$ cat src/rtl/rb_write_bank.sv
// Eight-entry register write bank with a two-state commit/ack handshake.
// Optional macro RB_R0_ZERO_EN hardwires r0 (out0) to zero.
module rb_write_bank #(
    parameter int DATA_W = 16,
    parameter int CNT_W  = 8
) (
    input  logic              clk,
    input  logic              rst,
    input  logic              wr_req,
    input  logic [2:0]        wr_sel,
    input  logic [DATA_W-1:0] wr_data,
    output logic              wr_ack,
    output logic [DATA_W-1:0] out0,
    output logic [DATA_W-1:0] out1,
    output logic [DATA_W-1:0] out2,
    output logic [DATA_W-1:0] out3,
    output logic [DATA_W-1:0] out4,
    output logic [DATA_W-1:0] out5,
    output logic [DATA_W-1:0] out6,
    output logic [DATA_W-1:0] out7,
    output logic [CNT_W-1:0]  wr_count
);

    typedef enum logic {
        IDLE = 1'b0,
        ACK  = 1'b1
    } state_t;

    state_t state_q;
    state_t state_d;
    logic   commit;

    logic [DATA_W-1:0] r [8];

    // State register; reset returns to IDLE and cuts any ack pulse.
    always_ff @(posedge clk) begin
        if (rst) begin
            state_q <= IDLE;
        end else begin
            state_q <= state_d;
        end
    end

    // Next state: a request in IDLE commits; ACK always falls back to IDLE.
    always_comb begin
        state_d = state_q;
        commit  = 1'b0;
        unique case (state_q)
            IDLE: begin
                if (wr_req) begin
                    commit  = 1'b1;
                    state_d = ACK;
                end
            end
            ACK: begin
                state_d = IDLE;
            end
            default: begin
                state_d = IDLE;
            end
        endcase
    end

    // Register file: only the selected entry loads on a commit.
    always_ff @(posedge clk) begin
        if (rst) begin
            for (int i = 0; i < 8; i++) begin
                r[i] <= '0;
            end
        end else if (commit) begin
            for (int i = 0; i < 8; i++) begin
`ifdef RB_R0_ZERO_EN
                if (i != 0 && wr_sel == 3'(i)) begin
                    r[i] <= wr_data;
                end
`else
                if (wr_sel == 3'(i)) begin
                    r[i] <= wr_data;
                end
`endif
            end
        end
    end

    // Commit counter, wraps silently.
    always_ff @(posedge clk) begin
        if (rst) begin
            wr_count <= '0;
        end else if (commit) begin
            wr_count <= wr_count + CNT_W'(1);
        end
    end

    assign wr_ack = (state_q == ACK);

`ifdef RB_R0_ZERO_EN
    assign out0 = '0;
`else
    assign out0 = r[0];
`endif
    assign out1 = r[1];
    assign out2 = r[2];
    assign out3 = r[3];
    assign out4 = r[4];
    assign out5 = r[5];
    assign out6 = r[6];
    assign out7 = r[7];

endmodule

$ cat config.mk
export PLATFORM = asap7
export DESIGN_NAME = rb_write_bank
export DESIGN_NICKNAME = d
export VERILOG_FILES = /design/src/rtl/rb_write_bank.sv
export SDC_FILE = /design/constraint.sdc
export NUM_CORES = 1
export LEC_CHECK = 0
export BUFFER_PORTS_ARGS = -buffer_cell BUFx2_ASAP7_75t_R
export CORE_ASPECT_RATIO = 1.75
export CORE_MARGIN = 1
export CORE_UTILIZATION = 57
export CORNER = TC
export CTS_CLUSTER_DIAMETER = 20
export DETAILED_ROUTE_END_ITERATION = 10
export GPL_TIMING_DRIVEN = 1
export HOLD_SLACK_MARGIN = 3.0
export PLACE_DENSITY = 0.86
export SLEW_MARGIN = 30
export SYNTH_ARGS = -nofsm -noshare
export SYNTH_HDL_FRONTEND = slang
export SYNTH_SLANG_ARGS = --single-unit
$ cat constraint.sdc
# times in ps, capacitances in fF
create_clock -name clk -period 430 [get_ports clk]
set_clock_uncertainty 5 [all_clocks]
set_input_delay 0 -clock clk [delete_from_list [all_inputs] [get_ports clk]]
set_output_delay 0 -clock clk [all_outputs]
set_load 1 [all_outputs]
==> flow_metrics.env, run 1 <==
export IMPL_status="finished, final reports clean"
export IMPL_netlist_area_um2=74.75
export IMPL_arrival_ps=342
export IMPL_ys_warn_count=1
export IMPL_design_area_um2=98.33
export IMPL_critPathMaxFanout=16
export IMPL_min_period_ps=276.7
export IMPL_cts_max_path_buffers=2
export IMPL_globalplace_congestion=0.5584
export IMPL_multiInputGateArea_um2=24.87
export IMPL_p_per_area_nw_per_um2=9348
export IMPL_cts_tree="built"
export IMPL_worst_pin_slew_ps=141.4
export IMPL_globalRouteOverflowTotal=0
export IMPL_p_int_mw=0.7215
export IMPL_vias_per_cell=6.704
export IMPL_r2r_cells=5
export IMPL_chipHeight_um=17.15
export IMPL_grt_setup_unrepaired="false"
export IMPL_final_cell_mix="BUFx2 (243), INVx1 (137), DFFHQNx1 (137)"
export IMPL_hold_viol=0
export IMPL_slew_violations=0
export IMPL_fin_crit_sh=0.6434
export IMPL_io_pins=159
export IMPL_p_switching_mw=0.1975
export IMPL_whs_path_depth=5
export IMPL_grt_usage=0.1250
export IMPL_drive_above_1_share=0.4529
export IMPL_cts_htree_levels=4
export IMPL_irDropWorstVdd_uv=4001
export IMPL_start_util=0.5863
export IMPL_synth_comb_area_leader="compound AO/OA/AOI/OAI gates"
export IMPL_io_buffers=158
export IMPL_p_leak_nw=96.13
export IMPL_insertion_delay_ps=83
export IMPL_antennaDiodeCount=0
export IMPL_synth_simple_area_share=0.1192
export IMPL_final_seq_area_um2=39.95
export IMPL_die_w_um=10.66
export IMPL_vias=6007
export IMPL_pwr_share_seq=0.435
export IMPL_postCtsHoldBufs=84
export IMPL_grt_pass1_wl_um=2846
export IMPL_ctsResizeCount=0
export IMPL_maxCapViolations=0
export IMPL_reg2reg_from="wr_ack$_SDFF_PP0_"
export IMPL_first_pass_iters=4
export IMPL_hold_path_startpoint="wr_data[10]"
export IMPL_drc=0
export IMPL_wl_per_cell_um=2.094
export IMPL_clkTransAtPathRegs_ps=15
export IMPL_worstPathRequired_ps=496
export IMPL_ys_ff_latch=137
export IMPL_drtIter0Drc=188
export IMPL_cts_setup_buffers=0
export IMPL_ys_seq_area_frac=0.5344
export IMPL_p_comb_frac=0.078
export IMPL_rows=55
export IMPL_synthesis_nets=569
export IMPL_fmax_mhz=3615
export IMPL_grt_pass1_vias=5591
export IMPL_cts_buffers_inserted=17
export IMPL_ant_nets=0
export IMPL_critPathCaptureType="flip-flop"
export IMPL_design_core_area_um2=127.5
export IMPL_tns_ps=0
export IMPL_dpl_cell_area_um2=85.85
export IMPL_startpoint="wr_ack$_SDFF_PP0_"
export IMPL_synth_compound_area_frac=0.2091
export IMPL_hp_class="input pin to flip-flop"
export IMPL_setup_violations=0
export IMPL_crit_type="flip-flop to flip-flop"
export IMPL_grt_max_degree=74
export IMPL_synth_fa_ha_area_frac=0
export IMPL_p_clk_frac=0.487
export IMPL_maxSlewHeadroom=0.5580
export IMPL_synthCells=547
export IMPL_synth_xor_area_frac=0.004486
export IMPL_area_delta_synth_final_pct=31.54
export IMPL_final_common_cell="BUFx2"
export IMPL_die_area_um2=182.7
export IMPL_swShare=0.2149
export IMPL_syn_area_per_cell_um2=0.1367
export IMPL_critPathLaunchType="flip-flop"
export IMPL_clock_sinks=137
export IMPL_finalNetCount=795
export IMPL_routed_wl_um=1876
export IMPL_n_fill_cell=612
export IMPL_root_buffer="BUFx4"
export IMPL_hpwl_um=1215
export IMPL_synthDistinctLibCells=28
[worst max-delay path, stage by stage, from the launching register on]
cell and delay [ps]:
DFFHQNx1 73, NAND2x2 37, NOR2x2 24, AOI21x1 55
AO32x1 45, BUFx2 19
[metal layers]
metal / wire [µm] / global-route usage / vias to the layer above
M7: 0 / 0 / -
M3: 1028 / 0.2873 / 529
M5: 84 / 0.04200 / 0
M1: - / - / 2276
M4: 236 / 0.04222 / 111
M6: 0 / 0 / 0
M2: 526 / 0.2301 / 3091
[through the flow]
stage	power (mW)	utilization	std cells	setup slack, ps	hold WS (ps)
2_1_floorplan	0.4506	-	547	196.7	5.409
3_3_place_gp	0.4695	0.6733	780	169.9	26.32
3_5_place_dp	0.4708	0.6733	780	163.5	26.98
4_1_cts	0.9186	0.7712	896	160.8	3.701
5_1_grt	0.9328	0.7712	896	149.5	3.786
6_report	0.9191	0.7712	896	153.4	3.839
[path summary, 6_finish.rpt]
| path | end | slack (ps) |
|---|---|---|
| worst min-delay path | r[0][26]$_SDFFCE_PN0P_ | 4 |
| worst max register to register | r[0][30]$_SDFFCE_PN0P_ | 153 |
| worst max-delay path | r[0][30]$_SDFFCE_PN0P_ | 153 |
| worst min register to register | r[0][38]$_SDFFCE_PN0P_ | 58 |
[sequential cells by signal (all words and copies together), names as in the netlist]
signal,cells
wr_ack,1
wr_count,8
r,128
[cells by family (layout without fill, tap and decap cells)]
logic type / after synthesis / after routing
buf+inv: 176 / 415
flops: 137 / 137
compound gates: 134 / 134
simple gates: 98 / 98
xor+xnor: 2 / 2
[area by class of cell]
class | count | area share
clock buffers | 28 | 0.06109
clock inverters | 4 | 0.003559
inverters | 140 | 0.06317
multi-input cells | 234 | 0.2530
flip-flops and latches | 137 | 0.4063
well taps | 110 | 0.03262
repair buffers | 243 | 0.1803
[synth_stat cells]
library cell | number | area, µm²
AOI21x1 | 4 | 0.4666
NOR2x1 | 3 | 0.2624
OR3x2 | 2 | 0.2041
XNOR2x2 | 1 | 0.1604
AND2x2 | 4 | 0.3499
BUFx6f | 11 | 1.604
OR5x1 | 1 | 0.1166
DFFHQNx1 | 137 | 39.95
OR4x2 | 2 | 0.2333
INVx4 | 1 | 0.08748
OA211x2 | 64 | 7.465
OAI21x1 | 2 | 0.2333
XNOR2x1 | 1 | 0.1750
INVx1 | 137 | 5.992
BUFx2 | 11 | 0.8019
NAND2x1 | 69 | 6.036
INVx2 | 1 | 0.05832
AND4x1 | 1 | 0.1021
BUFx3 | 11 | 0.9623
AND3x1 | 6 | 0.5249
AO32x1 | 64 | 7.465
OR3x1 | 3 | 0.2624
BUFx4f | 3 | 0.3499
OR2x2 | 2 | 0.1750
INVx3 | 1 | 0.07290
OR4x1 | 2 | 0.2041
NAND2x2 | 2 | 0.2916
NOR2x2 | 1 | 0.1458
[power groups by stage]
stage | clock [mW] | sequential [mW] | combinational, mW
finish | 0.448 | 0.400 | 0.0717
global route | 0.458 | 0.400 | 0.0749
CTS | 0.448 | 0.400 | 0.0712
detailed placement | 0 | 0.411 | 0.0596
global placement | 0 | 0.411 | 0.0584
floorplan | 0 | 0.410 | 0.0401
(Power assumes the default switching activity.)
==> run 2, diff against run 1 <==
Settings changed: ABC_AREA set to 1, CORE_UTILIZATION 57 to 49, PLACE_DENSITY 0.86 to 0.78.
Clock period 430 ps to 230 ps, I/O delays scaled along.
==> flow_metrics.env, run 2 <==
export IMPL_synth_most_common_cell="INVx1"
export IMPL_setup_violations=0
export IMPL_synthesis_nets=644
export IMPL_vias=6185
export IMPL_top_register="r"
export IMPL_tns_ps=0
export IMPL_hold_path_startpoint="wr_data[9]"
export IMPL_final_common_cell="BUFx2"
export IMPL_cts_max_path_buffers=2
export IMPL_critPathLaunchType="flip-flop"
export IMPL_root_buffer="BUFx4"
export IMPL_status="finished, final reports clean"
export IMPL_grt_max_degree=33
export IMPL_design_core_area_um2=171.7
export IMPL_start_util=0.4963
export IMPL_globalplace_congestion=0.5564
export IMPL_insertion_delay_ps=84
export IMPL_cts_buffers_inserted=17
export IMPL_critPathMaxFanout=32
export IMPL_p_per_area_nw_per_um2=15200
export IMPL_grt_usage=0.1040
export IMPL_use_m4=0.03476
export IMPL_die_w_um=11.97
export IMPL_ys_warn_count=1
export IMPL_finalNetCount=910
export IMPL_ys_seq_area_frac=0.4689
export IMPL_first_pass_iters=3
export IMPL_synth_flop_cell="DFFHQNx1"
export IMPL_grt_busiest_layer="M3"
export IMPL_grt_setup_unrepaired="true"
export IMPL_rows=64
export IMPL_cts_htree_levels=4
export IMPL_io_buffers=158
export IMPL_min_period_ps=226.0
export IMPL_async_flop_share=0
export IMPL_m2_length_um=621
export IMPL_hpwl_um=1473
export IMPL_arrival_ps=291
export IMPL_startpoint="wr_ack$_SDFF_PP0_"
export IMPL_drive_above_1_share=0.4095
export IMPL_vias_per_cell=6.011
export IMPL_globalRouteOverflowTotal=0
export IMPL_yosys_area_top_type="DFFHQNx1"
export IMPL_m4WireLength_um=154
export IMPL_maxCapViolations=0
export IMPL_io_pins=159
export IMPL_cts_tree="built"
export IMPL_synth_top_cell_area_share=0.4689
export IMPL_routed_wl_um=1943
export IMPL_grt_use_m2=0.1966
export IMPL_reg2reg_from="wr_ack$_SDFF_PP0_"
export IMPL_die_area_um2=232.7
export IMPL_m3_usage=0.2359
export IMPL_synth_area_leaders="DFFHQNx1 (47%), OAI21x1 (13%), NAND2x2 (8.7%)"
export IMPL_worst_slack_ps=3.969
export IMPL_final_cell_mix="BUFx2 (240), INVx1 (157), DFFHQNx1 (137)"
export IMPL_fmax_mhz=4424
export IMPL_clkTransAtPathRegs_ps=16
export IMPL_largest_reg_flops=128
export IMPL_syn_area_per_cell_um2=0.1370
export IMPL_ant_nets=0
export IMPL_wl_m3_um=1084
export IMPL_clock_sinks=137
export IMPL_fin_crit_sh=0.9827
export IMPL_worst_pin_slew_ps=76.32
export IMPL_area_delta_synth_final_pct=34.62
export IMPL_critPathCaptureType="flip-flop"
export IMPL_place_ws_ps=2.260
export IMPL_netlist_area_um2=85.21
export IMPL_drtIter0Drc=87
export IMPL_grt_pass1_vias=6175
export IMPL_hold_viol=0
export IMPL_grt_pass1_wl_um=3046
export IMPL_hp_class="input pin to flip-flop"
export IMPL_antennaDiodeCount=0
export IMPL_worstPathRequired_ps=295
export IMPL_ys_top_cells_by_count="INVx1 (157), DFFHQNx1 (137), OAI21x1 (98), NAND2x2 (51), NAND2x1 (46)"
export IMPL_chipHeight_um=19.44
export IMPL_slew_violations=0
export IMPL_wl_per_cell_um=1.888
export IMPL_synthCells=622
export IMPL_maxSlewHeadroom=0.7615
export IMPL_p_leak_nw=114.2
export IMPL_crit_type="flip-flop to flip-flop"
export IMPL_drc=0
export IMPL_ys_ff_latch=137
export IMPL_synthDistinctLibCells=24
export IMPL_irDropWorstVdd_uv=8800
-- run 2: cell count changes after synthesis, moves of 6 or more --
cell	before	now
OA211x2	64	0
AO32x1	64	0
AO21x1	0	6
BUFx6f	11	2
INVx1	137	157
OAI21x1	2	98
OAI22x1	0	32
NOR2x1	3	10
NAND2x2	2	51
NAND2x1	69	46
OR4x1	2	32
-- run 2: metal layers --
layer  part of all wire  up-vias
M1                    -     2469
M2                 0.32     3261
M3                 0.56      351
M4                0.079      104
M5                0.042        0
M6                    0        0
M7                    0        -
-- run 2: layout make-up --
type / count / area, µm²
inverters: 161 / 7.100
well taps: 128 / 3.732
repair buffers: 273 / 21.61
clock buffers: 22 / 5.322
clock inverters: 10 / 1.852
multi-input cells: 298 / 35.14
fillers: 812 / 56.99
flip-flops and latches: 137 / 39.95
-- run 2: logic make-up after synthesis --
| family | Yosys count | share of synthesized area |
|---|---|---|
| buf+inv | 189 | 0.1222 |
| simple gates | 152 | 0.2023 |
| compound gates | 144 | 0.2067 |
| flops | 137 | 0.4689 |
-- run 2: what timing repair did --
action                                  CTS  global route
cloned                                    2             0
gates resized for setup                   5             3
endpoints found under the setup margin   33            78
setup buffers                             2            11
hold endpoints to repair                137            22
pin swaps                                 2            28
hold buffers                             78             4
-- run 2: final timing paths --
check	end	slack (ps)	cells after the start
hold reg to reg	r[1][30]$_SDFFCE_PN0P_	46	1
setup reg to reg	r[1][57]$_DFFE_PP_	4	4
hold / removal	r[0][41]$_SDFFCE_PN0P_	3	6
setup / recovery	r[1][57]$_DFFE_PP_	4	4
-- run 2: through the flow --
step           cells  hold WS [ps]  instance area [µm²]    util  total power, mW
2_1_floorplan    622        -7.597                85.29       -           0.8643
3_3_place_gp     900         20.33                99.48  0.5794           0.8974
3_5_place_dp     900         19.86                99.48  0.5794           0.8992
4_1_cts         1014         3.158                113.0  0.6582            1.746
5_1_grt         1029         3.505                114.7  0.6681            1.776
6_report        1029         2.975                114.7  0.6681            1.744
-- run 2: power by group --
part / internal, mW / switching, mW
Sequential: 0.728 / 0.00837
Combinational: 0.0632 / 0.103
Clock: 0.521 / 0.320
-- run 2: critical path: stages, from the launching register on --
cell and delay [ps]:
DFFHQNx1 63, NAND2x2 27, BUFx3 48, OR4x1 51, OAI21x1 10
==> run 3, diff against run 2 <==
Settings changed: ABC_AREA 1 to unset, CORE_UTILIZATION 49 to 48, PLACE_DENSITY 0.78 to 0.77.
==> flow_metrics.env, run 3 (synthesis gave the netlist of run 1 again) <==
export IMPL_drtIter0Drc=207
export IMPL_maxSlewHeadroom=0.5634
export IMPL_worst_pin_slew_ps=139.7
export IMPL_die_area_um2=211.6
export IMPL_status="finished, final reports clean"
export IMPL_p_leak_nw=99.03
export IMPL_cts_max_path_buffers=2
export IMPL_chipHeight_um=18.51
export IMPL_wl_per_cell_um=2.123
export IMPL_clkTransAtPathRegs_ps=16
export IMPL_first_pass_iters=4
export IMPL_fmax_mhz=4367
export IMPL_io_pins=159
export IMPL_area_delta_synth_final_pct=33.86
export IMPL_hpwl_um=1304
export IMPL_hp_class="input pin to flip-flop"
export IMPL_rows=60
export IMPL_fin_crit_sh=0.9956
export IMPL_final_cell_mix="BUFx2 (225), INVx1 (137), DFFHQNx1 (136)"
export IMPL_slew_violations=0
export IMPL_p_per_area_nw_per_um2=16870
export IMPL_critPathMaxFanout=5
export IMPL_start_util=0.4911
export IMPL_final_common_cell="BUFx2"
export IMPL_worstPathRequired_ps=302
export IMPL_vias=6069
export IMPL_irDropWorstVdd_uv=6121
export IMPL_drc=0
export IMPL_grt_pass1_vias=5530
export IMPL_insertion_delay_ps=83
export IMPL_finalNetCount=800
export IMPL_tns_ps=0
export IMPL_ctsResizeCount=0
export IMPL_root_buffer="BUFx4"
export IMPL_grt_pass1_wl_um=2878
export IMPL_dp_cells=806
export IMPL_setup_violations=0
export IMPL_arrival_ps=301
export IMPL_grt_setup_unrepaired="true"
export IMPL_final_instance_count_excl_fill=911
export IMPL_place_ws_ps=-18.57
export IMPL_design_core_area_um2=152.2
export IMPL_globalplace_congestion=0.5516
export IMPL_die_w_um=11.43
export IMPL_routed_wl_um=1934
export IMPL_globalRouteOverflowTotal=0
export IMPL_io_buffers=158
export IMPL_grt_usage=0.1086
export IMPL_hold_viol=0
export IMPL_grt_max_degree=65
export IMPL_critPathLaunchType="flip-flop"
export IMPL_min_period_ps=229.0
export IMPL_ant_nets=0
export IMPL_crit_type="flip-flop to flip-flop"
export IMPL_clock_sinks=137
export IMPL_antennaDiodeCount=0
export IMPL_critPathCaptureType="flip-flop"
export IMPL_maxCapViolations=0
export IMPL_cts_buffers_inserted=17
export IMPL_largest_reg_flops=128
export IMPL_reg2reg_slack_ps=1
export IMPL_drive_above_1_share=0.4576
export IMPL_cts_htree_levels=4
export IMPL_top_register="r"
export IMPL_cts_tree="built"
export IMPL_worst_slack_ps=1.002
export IMPL_vias_per_cell=6.662
export IMPL_total_power_mw=1.688
[run 3: changes by cell type in the layout (fill, tap and decap cells not counted), moves of 15 or more]
cell / previous run / this run
NAND2x1: 46 / 69
OAI22x1: 32 / 0
OAI21x1: 98 / 2
AO32x1: 0 / 64
BUFx2: 240 / 225
OA211x2: 0 / 64
OR4x1: 32 / 2
NAND2x2: 53 / 2
INVx1: 157 / 137
[run 3: worst paths after layout]
path                                              from                        to  cells past startpoint
worst max-delay path                 wr_ack$_SDFF_PP0_  wr_count[6]$_SDFFE_PP0P_                      5
worst max register to register       wr_ack$_SDFF_PP0_  wr_count[6]$_SDFFE_PP0P_                      5
worst min-delay path                       wr_data[13]    r[0][29]$_SDFFCE_PN0P_                      5
worst min register to register  r[0][46]$_SDFFCE_PN0P_    r[0][46]$_SDFFCE_PN0P_                      2
[run 3: timing repair]
action                                  CTS  global route
endpoints found under the setup margin   48            67
hold buffers                             65             2
cloned                                    0             0
hold endpoints to repair                137             3
pin swaps                                 3             3
setup buffers                             3             3
[run 3: worst max-delay path, cell delays in order (launching register included)]
cell	delay [ps]
DFFHQNx2	72
NAND2x2	21
BUFx6f	23
OR5x1	55
XNOR2x1	25
AND2x2	20
[run 3: per-layer routing]
layer  wire length [µm]  up-vias  GRT usage  part of all wire
M7                    0        -          0                 0
M6                    0        0          0                 0
M5                  102        0    0.04191             0.053
M4                  184      114    0.03235             0.095
M3                 1051      469     0.2486              0.54
M2                  595     3200     0.2024              0.31
M1                    -     2286          -                 -
[run 3: area by class of cell]
cell class | instances | area, µm²
timing repair buffer | 248 | 19.29
clock inverter | 9 | 1.021
multi-input combinational | 234 | 24.87
fill | 759 | 52.15
inverter | 140 | 6.211
clock buffer | 23 | 5.205
sequential | 137 | 39.96
tap | 120 | 3.499
[run 3: per-stage QoR]
stage | util | hold slack [ps] | cell area [µm²]
6_report | 0.6574 | 5.762 | 100.1
3_5_place_dp | 0.5794 | 24.21 | 88.19
2_1_floorplan | - | 5.409 | 74.77
3_3_place_gp | 0.5794 | 23.09 | 88.19
4_1_cts | 0.6543 | 3.123 | 99.60
5_1_grt | 0.6574 | 3.934 | 100.1
[run 3: power breakdown]
group | internal (mW) | total [mW] | switching, mW | leakage (nW)
Clock | 0.497 | 0.798 | 0.301 | 8.89
Sequential | 0.735 | 0.747 | 0.0118 | 30.2
Combinational | 0.0682 | 0.143 | 0.0748 | 59.9
